$ cat src/rtl/ifetch_unit.sv
`default_nettype none
// ============================================================================
// Module      : ifetch_unit
// Description : Instruction-fetch stage. Owns the fetch PC and issues one
//               word request at a time to instruction memory over a
//               req/ready + rvalid handshake. Returned words are queued with
//               their PCs in a small in-order FIFO and presented to decode
//               over valid/ready. Execute can redirect the PC at any time,
//               which flushes the queue and discards any in-flight response.
//               Once the core raises finish, fetching stops for good; the
//               queue keeps draining.
// Revision    : 1.0 - initial release
// ----------------------------------------------------------------------------
// Parameters
//   WORD       datapath / address width in bits
//   RESET_PC   first fetch address after reset (word aligned)
//   DEPTH      instruction queue entries (power of two, >= 2)
// Ports
//   clk            core clock, all state on the rising edge
//   rst_n          asynchronous active-low reset
//   o_imem_req     fetch request valid
//   o_imem_addr    byte address of the requested word
//   i_imem_ready   memory accepts the request this cycle
//   i_imem_rvalid  response valid
//   i_imem_rdata   fetched instruction
//   i_redirect     one-cycle pulse: flush and refetch from i_redirect_pc
//   i_redirect_pc  redirect target (low two bits ignored)
//   i_finish       stop fetching; held high once set
//   o_out_valid    o_out_instr / o_out_pc hold a valid instruction
//   i_out_ready    decode consumes the head entry
//   o_out_instr    head instruction
//   o_out_pc       PC of the head instruction
// ============================================================================
module ifetch_unit #(
   parameter int              WORD     = 32,
   parameter logic [WORD-1:0] RESET_PC = '0,
   parameter int              DEPTH    = 2
) (
   input  logic            clk,
   input  logic            rst_n,
   // instruction memory
   output logic            o_imem_req,
   output logic [WORD-1:0] o_imem_addr,
   input  logic            i_imem_ready,
   input  logic            i_imem_rvalid,
   input  logic [WORD-1:0] i_imem_rdata,
   // control from execute / core
   input  logic            i_redirect,
   input  logic [WORD-1:0] i_redirect_pc,
   input  logic            i_finish,
   // decode side
   output logic            o_out_valid,
   input  logic            i_out_ready,
   output logic [WORD-1:0] o_out_instr,
   output logic [WORD-1:0] o_out_pc
);

   // -------------------------------------------------------------------------
   // Constants
   // -------------------------------------------------------------------------
   localparam int PTR_W = (DEPTH > 1) ? $clog2(DEPTH) : 1;
   // One extra bit so the count can represent a completely full queue.
   localparam int CNT_W = PTR_W + 1;

   localparam logic [CNT_W-1:0] c_DEPTH   = CNT_W'(DEPTH);
   localparam logic [CNT_W-1:0] c_CNT_ONE = CNT_W'(1);
   localparam logic [PTR_W-1:0] c_PTR_ONE = PTR_W'(1);
   localparam logic [WORD-1:0]  c_PC_STEP = WORD'(4);
   localparam logic [WORD-1:0]  c_ALIGN   = ~WORD'(3);

   // -------------------------------------------------------------------------
   // Fetch FSM state
   // -------------------------------------------------------------------------
   typedef enum logic [1:0] {
      S_IDLE = 2'd0,
      S_REQ  = 2'd1,
      S_WAIT = 2'd2,
      S_HALT = 2'd3
   } state_t;

   state_t            r_state;
   logic [WORD-1:0]   r_pc;        // next address to request
   logic [WORD-1:0]   r_fetch_pc;  // address of the in-flight request
   logic              r_drop;      // in-flight response belongs to a dead path

   // -------------------------------------------------------------------------
   // Instruction queue
   // -------------------------------------------------------------------------
   logic [WORD-1:0]   r_q_instr [DEPTH];
   logic [WORD-1:0]   r_q_pc    [DEPTH];
   logic [PTR_W-1:0]  r_wptr;
   logic [PTR_W-1:0]  r_rptr;
   logic [CNT_W-1:0]  r_count;

   // -------------------------------------------------------------------------
   // Combinational control
   // -------------------------------------------------------------------------
   logic              w_outstanding;
   logic [CNT_W-1:0]  w_inflight;
   logic              w_room;
   logic              w_req;
   logic              w_accept;
   logic              w_rsp;
   logic              w_redir;
   logic              w_push;
   logic              w_pop;
   logic [WORD-1:0]   w_redir_pc;

   // A request is only outstanding while the FSM sits in WAIT.
   assign w_outstanding = (r_state == S_WAIT);

   // Gate requests on queued entries plus the in-flight one so a returning
   // response always finds a free slot. Uses the registered count only, so a
   // pop in the current cycle frees a slot for the following cycle.
   assign w_inflight = r_count + CNT_W'(w_outstanding);
   assign w_room     = (w_inflight < c_DEPTH);

   // finish suppresses any new request immediately, even one already shown.
   assign w_req    = (r_state == S_REQ) & w_room & ~i_finish;
   assign w_accept = w_req & i_imem_ready;
   assign w_rsp    = w_outstanding & i_imem_rvalid;

   // finish takes priority over redirect, and a halted unit ignores redirects.
   assign w_redir    = i_redirect & ~i_finish & (r_state != S_HALT);
   assign w_redir_pc = i_redirect_pc & c_ALIGN;

   // A redirect flushes the queue, so neither a response nor a pop in the
   // same cycle may touch it.
   assign w_push = w_rsp & ~r_drop & ~w_redir;
   assign w_pop  = o_out_valid & i_out_ready & ~w_redir;

   // -------------------------------------------------------------------------
   // Outputs
   // -------------------------------------------------------------------------
   assign o_imem_req  = w_req;
   assign o_imem_addr = r_pc;
   assign o_out_valid = (r_count != '0);
   assign o_out_instr = r_q_instr[r_rptr];
   assign o_out_pc    = r_q_pc[r_rptr];

   // -------------------------------------------------------------------------
   // Fetch FSM, PC and drop flag
   // -------------------------------------------------------------------------
   always_ff @(posedge clk or negedge rst_n) begin
      if (!rst_n) begin
         r_state    <= S_IDLE;
         r_pc       <= RESET_PC;
         r_fetch_pc <= '0;
         r_drop     <= 1'b0;
      end else begin
         case (r_state)
            S_IDLE: begin
               r_state <= S_REQ;
               if (w_redir) begin
                  r_pc <= w_redir_pc;
               end
            end

            S_REQ: begin
               if (i_finish) begin
                  r_state <= S_HALT;
               end else if (w_accept) begin
                  r_state    <= S_WAIT;
                  r_fetch_pc <= r_pc;
                  // Accepted in the redirect cycle: the response is stale.
                  r_drop     <= w_redir;
                  r_pc       <= w_redir ? w_redir_pc : (r_pc + c_PC_STEP);
               end else if (w_redir) begin
                  // Unaccepted request is withdrawn; next cycle shows new PC.
                  r_pc <= w_redir_pc;
               end
            end

            S_WAIT: begin
               if (w_redir) begin
                  r_pc <= w_redir_pc;
               end
               if (w_rsp) begin
                  // Response completes the transaction whether kept or not.
                  r_drop  <= 1'b0;
                  r_state <= i_finish ? S_HALT : S_REQ;
               end else if (w_redir) begin
                  // Still waiting on a request from the old path.
                  r_drop <= 1'b1;
               end
            end

            S_HALT: begin
               r_state <= S_HALT;
            end

            default: begin
               r_state <= S_IDLE;
            end
         endcase
      end
   end

   // -------------------------------------------------------------------------
   // Instruction queue
   // -------------------------------------------------------------------------
   always_ff @(posedge clk or negedge rst_n) begin
      if (!rst_n) begin
         r_wptr  <= '0;
         r_rptr  <= '0;
         r_count <= '0;
         for (int i = 0; i < DEPTH; i++) begin
            r_q_instr[i] <= '0;
            r_q_pc[i]    <= '0;
         end
      end else if (w_redir) begin
         r_wptr  <= '0;
         r_rptr  <= '0;
         r_count <= '0;
      end else begin
         if (w_push) begin
            r_q_instr[r_wptr] <= i_imem_rdata;
            r_q_pc[r_wptr]    <= r_fetch_pc;
            r_wptr            <= r_wptr + c_PTR_ONE;
         end
         if (w_pop) begin
            r_rptr <= r_rptr + c_PTR_ONE;
         end
         case ({w_push, w_pop})
            2'b10:   r_count <= r_count + c_CNT_ONE;
            2'b01:   r_count <= r_count - c_CNT_ONE;
            default: r_count <= r_count;
         endcase
      end
   end

endmodule
`default_nettype wire

$ cat config.mk
export PLATFORM = ihp-sg13g2
export DESIGN_NAME = ifetch_unit
export DESIGN_NICKNAME = d
export VERILOG_FILES = /design/src/rtl/ifetch_unit.sv
export SDC_FILE = /design/constraint.sdc
export NUM_CORES = 1
export LEC_CHECK = 0
export BUFFER_PORTS_ARGS = -buffer_cell sg13g2_buf_2
export CAP_MARGIN = 20
export CORE_ASPECT_RATIO = 1.1
export CORE_MARGIN = 35
export CORE_UTILIZATION = 40
export CTS_BUF_LIST = sg13g2_buf_2
export DETAILED_ROUTE_END_ITERATION = 6
export PLACE_DENSITY = 0.68
export SETUP_SLACK_MARGIN = 0.5
export SYNTH_ARGS = -nofsm -noshare
export SYNTH_HDL_FRONTEND = slang
export SYNTH_SLANG_ARGS = --single-unit
$ cat constraint.sdc
create_clock -name clk -period 2.04 [get_ports clk]
set_input_delay 0.306 -clock clk [delete_from_list [all_inputs] [get_ports clk]]
set_output_delay 0.306 -clock clk [all_outputs]
set_load 0.01 [all_outputs]
-- Yosys cells after proc, flatten, opt, wreduce, memory -nomap -nowiden
Index checks and enable logic that the tools add are counted.
- mux-type cells: 31
- bitwise gates (word level): 15
- reductions and logical operators: 14
- equality and inequality tests: 11
- $lt $le $gt $ge: 4
- $add $sub $neg: 6
- operators by type and width (cell ; number):
    32-bit two-way mux ; 11
    64-bit bitwise mux ; 2
    32-bit one-hot mux with 2 select lines ; 1
    32-bit by 3-bit adder with 32-bit output (second input constant) ; 1
    32-bit demux with 1-bit select ; 1
    1-bit AND ; 10
    2-bit two-way mux ; 5
    2-bit nonzero test ; 5
    1-bit two-way mux ; 8
    2-bit one-hot mux with 4 select lines ; 1
    2-bit equality test (second input constant) ; 3
    2-bit != test (second input constant) ; 3
    2-bit AND reduction ; 3
    2-bit by 1-bit equality test with 1-bit output (second input constant) ; 2
    2-bit >= comparator (second input constant) ; 2
    1-bit NOT with 2-bit output ; 2
    2-bit one-hot mux with 2 select lines ; 1
    4-bit AND reduction ; 1
    3-bit by 1-bit != test with 1-bit output (second input constant) ; 1
    3-bit != test (second input constant) ; 1
    1-bit NOT ; 3
    3-bit AND reduction ; 1
    3-bit nonzero test ; 1
    1-bit adder (second input constant) ; 2
    10 further kinds ; 10
- flip-flop bits (word level): 199
- input bits: 71
- output and inout bits: 98

-- Longest topological paths before layout
Gate-level depths: netlist (run 1).
- word-level depth: 9
- depth in mapped cells: 9
- mapped depth without buffers: 5

-- Worst setup path before layout (run 1)
Ideal clock, no wire load.
- path type: register to register
- from: register r_pc[4], in the netlist o_imem_addr[4]
- to: register r_pc[30], in the netlist o_imem_addr[30]
- arrival: 1.138 ns
- stages on the path, launching flop included: 8
- path slack: 0.767 ns
- data required time: 1.904 ns
- path through: dfrbpq_1 -> buf_8 -> and4_1 -> nand4_1 -> buf_4 -> nor4_2 -> and4_1 -> a221oi_1
- cells in the longest elaborated chain, start to end: 5
- ends and longest elaborated chain (element ; line ; RTL):
    start: declaration ; 82 ; logic [WORD-1:0] r_pc;
    start signal: assignment ; 155 ; r_pc <= w_redir_pc;
    start signal: assignment ; 167 ; r_pc <= w_redir ? w_redir_pc : (r_pc + c_PC_STEP);
    start signal: assignment ; 170 ; r_pc <= w_redir_pc;
    32-bit by 3-bit adder with 32-bit output ; 167 ;
    32-bit two-way mux ; 167 ;
    32-bit two-way mux ; 162 ; end else if (w_accept) begin
    32-bit two-way mux ; 160 ; if (i_finish) begin
    32-bit one-hot mux with 2 select lines ; 151 ; case (r_state)
No other way between the ends. The select of a mux whose other input is x is not followed.
A chain may end at the register's enable or synchronous reset.

-- Worst setup path in the final report (run 1)
- from: register r_rptr
- to: output o_out_pc[1]
- cells in the longest elaborated chain, start to end: 4
- ends and longest elaborated chain (element ; line ; RTL):
    start: declaration ; 92 ; logic [PTR_W-1:0] r_rptr;
    start signal: assignment ; 222 ; r_rptr <= r_rptr + c_PTR_ONE;
    1-bit NOT with 2-bit output (not written as such) ; 139 ; assign o_out_pc = r_q_pc[r_rptr];
    32-bit two-way mux (not written as such) (3 in series) ; 139 ;
    end: declaration ; 55 ; output logic [WORD-1:0] o_out_pc
No other way between the ends. The select of a mux whose other input is x is not followed.

==> results of run 1 <==
==> synthesized netlist by cell type (all sizes together) <==
cell type  number  area, µm²
nor2           22      166.9
or2             2      18.14
nor4            3      43.55
a21oi           9      81.65
nand4           9      97.98
and2            9      81.65
xor2           13      188.7
a221oi          4      58.06
o21ai          27      244.9
and3            7      88.91
or4             3      43.55
xnor2           9      130.6
nor3            5      52.62
mux2          225       4082
buf            47      430.0
nand2          33      239.5
nand2b          8      72.58
and4            7      101.6
a21o            2      25.40
nand3          19      172.4
inv             8      43.55
dfrbpq        199       9749
nor2b           4      39.92
==> tightest hold or removal path: stages <==
cell     delay [ns]
buf_2          0.06
nand2_1        0.05
nand3_1        0.08
==> final timing paths <==
check / from / endpoint / depth (start not counted)
worst max-delay path: r_rptr$_DFFE_PN0P_ / o_out_pc[1] / 4
worst min-delay path: i_redirect_pc[19] / o_imem_addr[19]$_DFFE_PN0P_ / 3
worst max register to register: r_state[0]$_DFFE_PN0P_ / r_q_pc[53]$_DFFE_PN0P_ / 6
worst min register to register: o_imem_addr[0]$_DFFE_PN0P_ / o_imem_addr[0]$_DFFE_PN0P_ / 1
max in group asynchronous: rst_n / r_q_instr[36]$_DFFE_PN0P_ / 4
min in group asynchronous: rst_n / o_imem_addr[28]$_DFFE_PN0P_ / 2
==> sequential cells by signal, indices dropped and copies added (netlist names) <==
signal and cells:
o_imem_addr 32, r_count 2, r_drop 1, r_fetch_pc 32, r_q_instr 64, r_q_pc 64, r_rptr 1, r_state 2
r_wptr 1
==> power by group <==
part           total, mW  internal [mW]  switching (mW)
Clock               1.35          0.487           0.857
Combinational       1.84           1.16           0.686
Sequential          6.08           5.80           0.279
==> stage by stage <==
stage	hold WS (ns)	cells	setup slack (ns)	power, mW
final	0.08541	1017	0.5623	9.270
after CTS	0.0007387	957	0.4926	8.986
after global placement	0.2808	883	0.4338	7.560
after floorplan	0.2722	674	0.7669	6.941
after global routing	0.01052	1017	0.4497	9.614
after detailed placement	0.2968	883	0.3872	7.574
==> layer usage <==
layer	global-route usage	vias up
Metal1	-	3219
Metal2	0.1338	2771
Metal5	0	-
Metal4	0.0001136	0
Metal3	0.1050	50
==> kinds of logic (layout without fill, tap and decap cells) <==
group | after synthesis | after routing
flops | 199 | 199
simple gates | 131 | 131
compound gates | 42 | 42
mux | 225 | 225
buf+inv | 55 | 398
xor+xnor | 22 | 22
==> area by class of cell <==
class,count,area [µm²]
clock buffer,49,444.5
clock inverter,7,38.10
fill,2165,19890
inverter,8,43.55
multi-input combinational,420,6037
sequential,199,9751
timing repair buffer,334,3716
==> timing repair <==
item | in CTS | in global routing
hold buffers | 14 | 46
endpoints found under the setup margin | 74 | 138
cloned | 0 | 0
hold endpoints to repair | 14 | 75
pin swaps | 2 | 1
gates resized for setup | 26 | 26
setup buffers | 4 | 14
==> flow_summary.toml, run 1 <==
[placed_design]
dpl_cell_area_um2 = 18050
io_buffer_count = 166
gp_congestion = 0.5466
dp_hpwl_um = 26800

[floorplanning]
die_h_um = 281.4
die_area_um2 = 73790
num_rows = 55
start_util = 0.4072
io_pins = 169
taps = 0
chipWidth_um = 262.2
core_area_um2 = 39920

[finish]
antenna_cells = 0
final_common_cell = "buf_2"
final_area_um2 = 20030
fin_util = 0.5018
syn_to_final_growth_pct = 23.23
final_cell_mix = "233 x buf_2, 225 x mux2_1, 198 x dfrbpq_1, 68 x buf_1, 60 x dlygate4sd3_1"
layout-drive-gt1-share = 0.2576
final_net_count = 1083

[sta]
tns_ns = 0
drv_fanout = 1
tightestPinTransition_ns = 0.5292
finalCritPeriodShare = 0.7244
finalCriticalPeriod_ns = 1.478
drv_slew = 0
skew_ns = 0.02158
fmax_ghz = 0.6767
grt_setup_unrepaired = "true"
maxSlewHeadroom = 0.7889
setup_violations = 0
hold_viol_final = 0

[routing]
vias_per_cell = 5.939
wirelength_um = 34710
wirelength_metal2_um = 17930
ant_nets = 0
wl_per_cell_um = 34.13
vias = 6040
wl_metal4_um = 150
remaining_drc_errors = 0
drt_iter0_markers = 305
routed-wl-metal3_um = 16630
top_layer_used = "Metal4"
firstDrtPassIters = 4

[critical_path]
crit_chain = "buf_8 > buf_8 > mux2_1 > buf_2"
worstPathArrival_ns = 1.17
cp_slowest_cell = "dfrbpq_2"
end_kind = "output pin"
critPathMaxStageDelay_ns = 0.24
cp_max_fo = 8
crit_buf_inv = 3
crit_type = "reg2out"
r2r_slack_ns = 0.61
crit_top_cell = "buf_8"
crit_required_ns = 1.73
cp_top_family = "buffers and inverters"
setup.worst_path.start_class = "register"

[clock_tree]
clockBufferDepth = 3
cts_num_sinks = 199
h-tree-depth = 5
insertion_delay_ns = 0.45
cts_root_buffer = "buf_2"
cts_tree = "built"
cts_made_buffers = 49
clkSlewWorstSetupHoldPaths_ns = 0.07

[yosys]
synth_compound_area_frac = 0.02523
synth_xor_area_frac = 0.01965
netlist_area_um2 = 16250
yosysWarnings = 1
syn_inst = 674
yosysSeqAreaShare = 0.5998
synth_comb_area_leader = "multiplexers"
ys_seq_elements = 199
syn_avg_cell_area_um2 = 24.11
synthMuxAreaShare = 0.2512
synthSimpleGateAreaFrac = 0.07502
ys_types = 30
synth_nets = 745

[pwr]
ir_drop_mv = 5.245
total_leakage_power_nw = 1383
p_per_area_nw_per_um2 = 462.8

[global_route]
grt_pass1_vias = 6463
grt_pass1_wl_um = 49540
grt_max_degree = 17
track_usage = 0.05915
antenna_found_initial = 0
grt.overflow.total = 0

[outcome]
outcome = "finished with violations"
violations = "fanout limit"

[job]
maxCapViolCount = 0

[min_path]
hp-class = "in2reg"
Note: power is estimated with default switching activity, not from simulation.
==> run 2: changes to the inputs <==
- PLACE_DENSITY: 0.68 -> 0.7
- clock period: 2.04 -> 1.3 ns (I/O delays scaled with it)
==> run 2 against run 1 <==
The run ends with fanout limit, setup timing unresolved. Hold slack improved by 0.014 ns. Critical path type unchanged. Critical path depth unchanged. Non-clock buffer count increased by 113. Worst setup slack got worse by 0.62 ns. Flip-flop and latch count unchanged. Core utilization increased by 8.0 points. Sequential power increased by 57%. Via count increased by 9.8%. Highest routed layer is now Metal5. Routed wire length increased by 7.9%.
==> flow_summary.toml, run 2 (synthesis results as in run 1) <==
[finish]
final_area_um2 = 23200
antenna_cells = 0
top_regs = "r_q_instr x64, r_q_pc x64"
syn_to_final_growth_pct = 42.75
final_net_count = 1196
layout-drive-gt1-share = 0.3563
fin_util = 0.5813
final_cell_mix = "224 x mux2_1, 209 x buf_2, 163 x dfrbpq_1, 105 x buf_1, 78 x buf_8"
final_common_cell = "mux2_1"

[critical_path]
crit_type = "reg2out"
crit_chain = "buf_2 > buf_8 > mux2_1 > buf_2"
crit_top_cell = "buf_2"
end_kind = "output pin"
setup.worst_path.start_class = "register"
cp_top_family = "buffers and inverters"
worstPathArrival_ns = 1.17
crit_required_ns = 1.11
critPathMaxStageDelay_ns = 0.25
cp_max_fo = 8
crit_buf_inv = 3
cp_slowest_cell = "dfrbpq_2"

[routing]
firstDrtPassIters = 4
remaining_drc_errors = 0
wl_per_cell_um = 33.13
drt_iter0_markers = 313
routed-wl-metal3_um = 16870
wirelength_metal2_um = 19480
vias = 6629
wirelength_um = 37470
vias_per_cell = 5.861
wl_metal4_um = 1076
ant_nets = 0

[clock_tree]
clkSlewWorstSetupHoldPaths_ns = 0.08
clockBufferDepth = 3
cts_tree = "built"
cts_made_buffers = 49
insertion_delay_ns = 0.45
cts_num_sinks = 199
cts_root_buffer = "buf_2"
h-tree-depth = 5

[sta]
tns_ns = -1.791
hold_viol_final = 0
fmax_ghz = 0.7348
tightestPinTransition_ns = 0.2280
setup_violations = 58
fin_hold_ws_ns = 0.09953
drv_slew = 0
finalCritPeriodShare = 1.047
maxSlewHeadroom = 0.9091
final.setup.worst_slack_ns = -0.06086
drv_fanout = 1
finalCriticalPeriod_ns = 1.361
grt_setup_unrepaired = "true"
skew_ns = 0.02532

[placed_design]
dpl_cell_area_um2 = 18640
io_buffer_count = 166
dp_hpwl_um = 27200
gp_congestion = 0.5357
dp_slack_ns = 0.01984

[pwr]
ir_drop_mv = 6.877
total_leakage_power_nw = 1286
p_per_area_nw_per_um2 = 665.7

[floorplanning]
start_util = 0.4072
io_pins = 169
die_area_um2 = 73790
core_area_um2 = 39920
taps = 0
num_rows = 55
chipWidth_um = 262.2
die_h_um = 281.4

[outcome]
violations = "fanout limit, setup timing"
outcome = "finished with violations"

[global_route]
grt.overflow.total = 0
antenna_found_initial = 1
grt_pass1_wl_um = 52030
track_usage = 0.06141
grt_max_degree = 17
grt_pass1_vias = 6908

[job]
maxCapViolCount = 0

[min_path]
hp-class = "in2reg"
run 2: cell types whose count changed in the layout (fill, tap and decap cells not counted), moves of 24 or more:
cell      delta
buf_8       +67
buf_1       +37
dfrbpq_1    -35
dfrbpq_2    +35
buf_16      +27
buf_2       -24
run 2: worst paths after layout:
| path | startpoint | to | slack, ns | cells past startpoint |
|---|---|---|---|---|
| max in group asynchronous | rst_n | r_fetch_pc[18]$_DFFE_PN0P_ | 0.81 | 3 |
| min reg2reg | r_fetch_pc[22]$_DFFE_PN0P_ | r_fetch_pc[22]$_DFFE_PN0P_ | 0.31 | 2 |
| max | r_rptr$_DFFE_PN0P_ | o_out_pc[3] | -0.06 | 4 |
| max reg2reg | r_state[0]$_DFFE_PN0P_ | r_q_instr[45]$_DFFE_PN0P_ | 0.07 | 7 |
| min in group asynchronous | rst_n | o_imem_addr[19]$_DFFE_PN0P_ | 0.12 | 2 |
| min | i_finish | r_state[1]$_DFFE_PN0P_ | 0.1 | 4 |
run 2: what timing repair did:
item / CTS / global route
pin swaps: 8 / 33
hold buffers: 64 / 1
hold endpoints to repair: 99 / 1
endpoints found under the setup margin: 297 / 297
setup buffers: 18 / 73
gates resized for setup: 75 / 198
run 2: per-stage QoR:
step	instances	total power, mW
global route	1131	16.00
detailed placement	918	12.06
global placement	918	12.02
CTS	1057	14.69
floorplan	674	11.08
finish	1131	15.45
run 2: metal layers:
layer   global-route usage  vias to the layer above  share of wire
Metal1                   -                     3459              -
Metal2              0.1463                     3045           0.52
Metal3              0.1032                      119           0.45
Metal4                   0                        6          0.029
Metal5                   0                        -         0.0011
run 2: worst reg2reg max path: cells and delay by family, from the launching register on:
kind,cells,stage delay [ns]
multiplexers,1,0.17
AND/OR/NAND/NOR,3,0.40
buffers and inverters,3,0.34
flip-flops,1,0.21
run 2: cell type report:
type / count / area, µm²
clock inverter: 7 / 38.10
clock buffer: 50 / 453.6
timing repair buffer: 447 / 6673
sequential: 199 / 9814
multi-input combinational: 420 / 6180
fill: 1890 / 16710
inverter: 8 / 43.55
run 2: report_power, final:
group | internal, mW | total, mW | switching, mW
Clock | 0.779 | 2.14 | 1.36
Sequential | 9.16 | 9.54 | 0.379
Combinational | 2.44 | 3.76 | 1.33
Total | 12.4 | 15.4 | 3.07
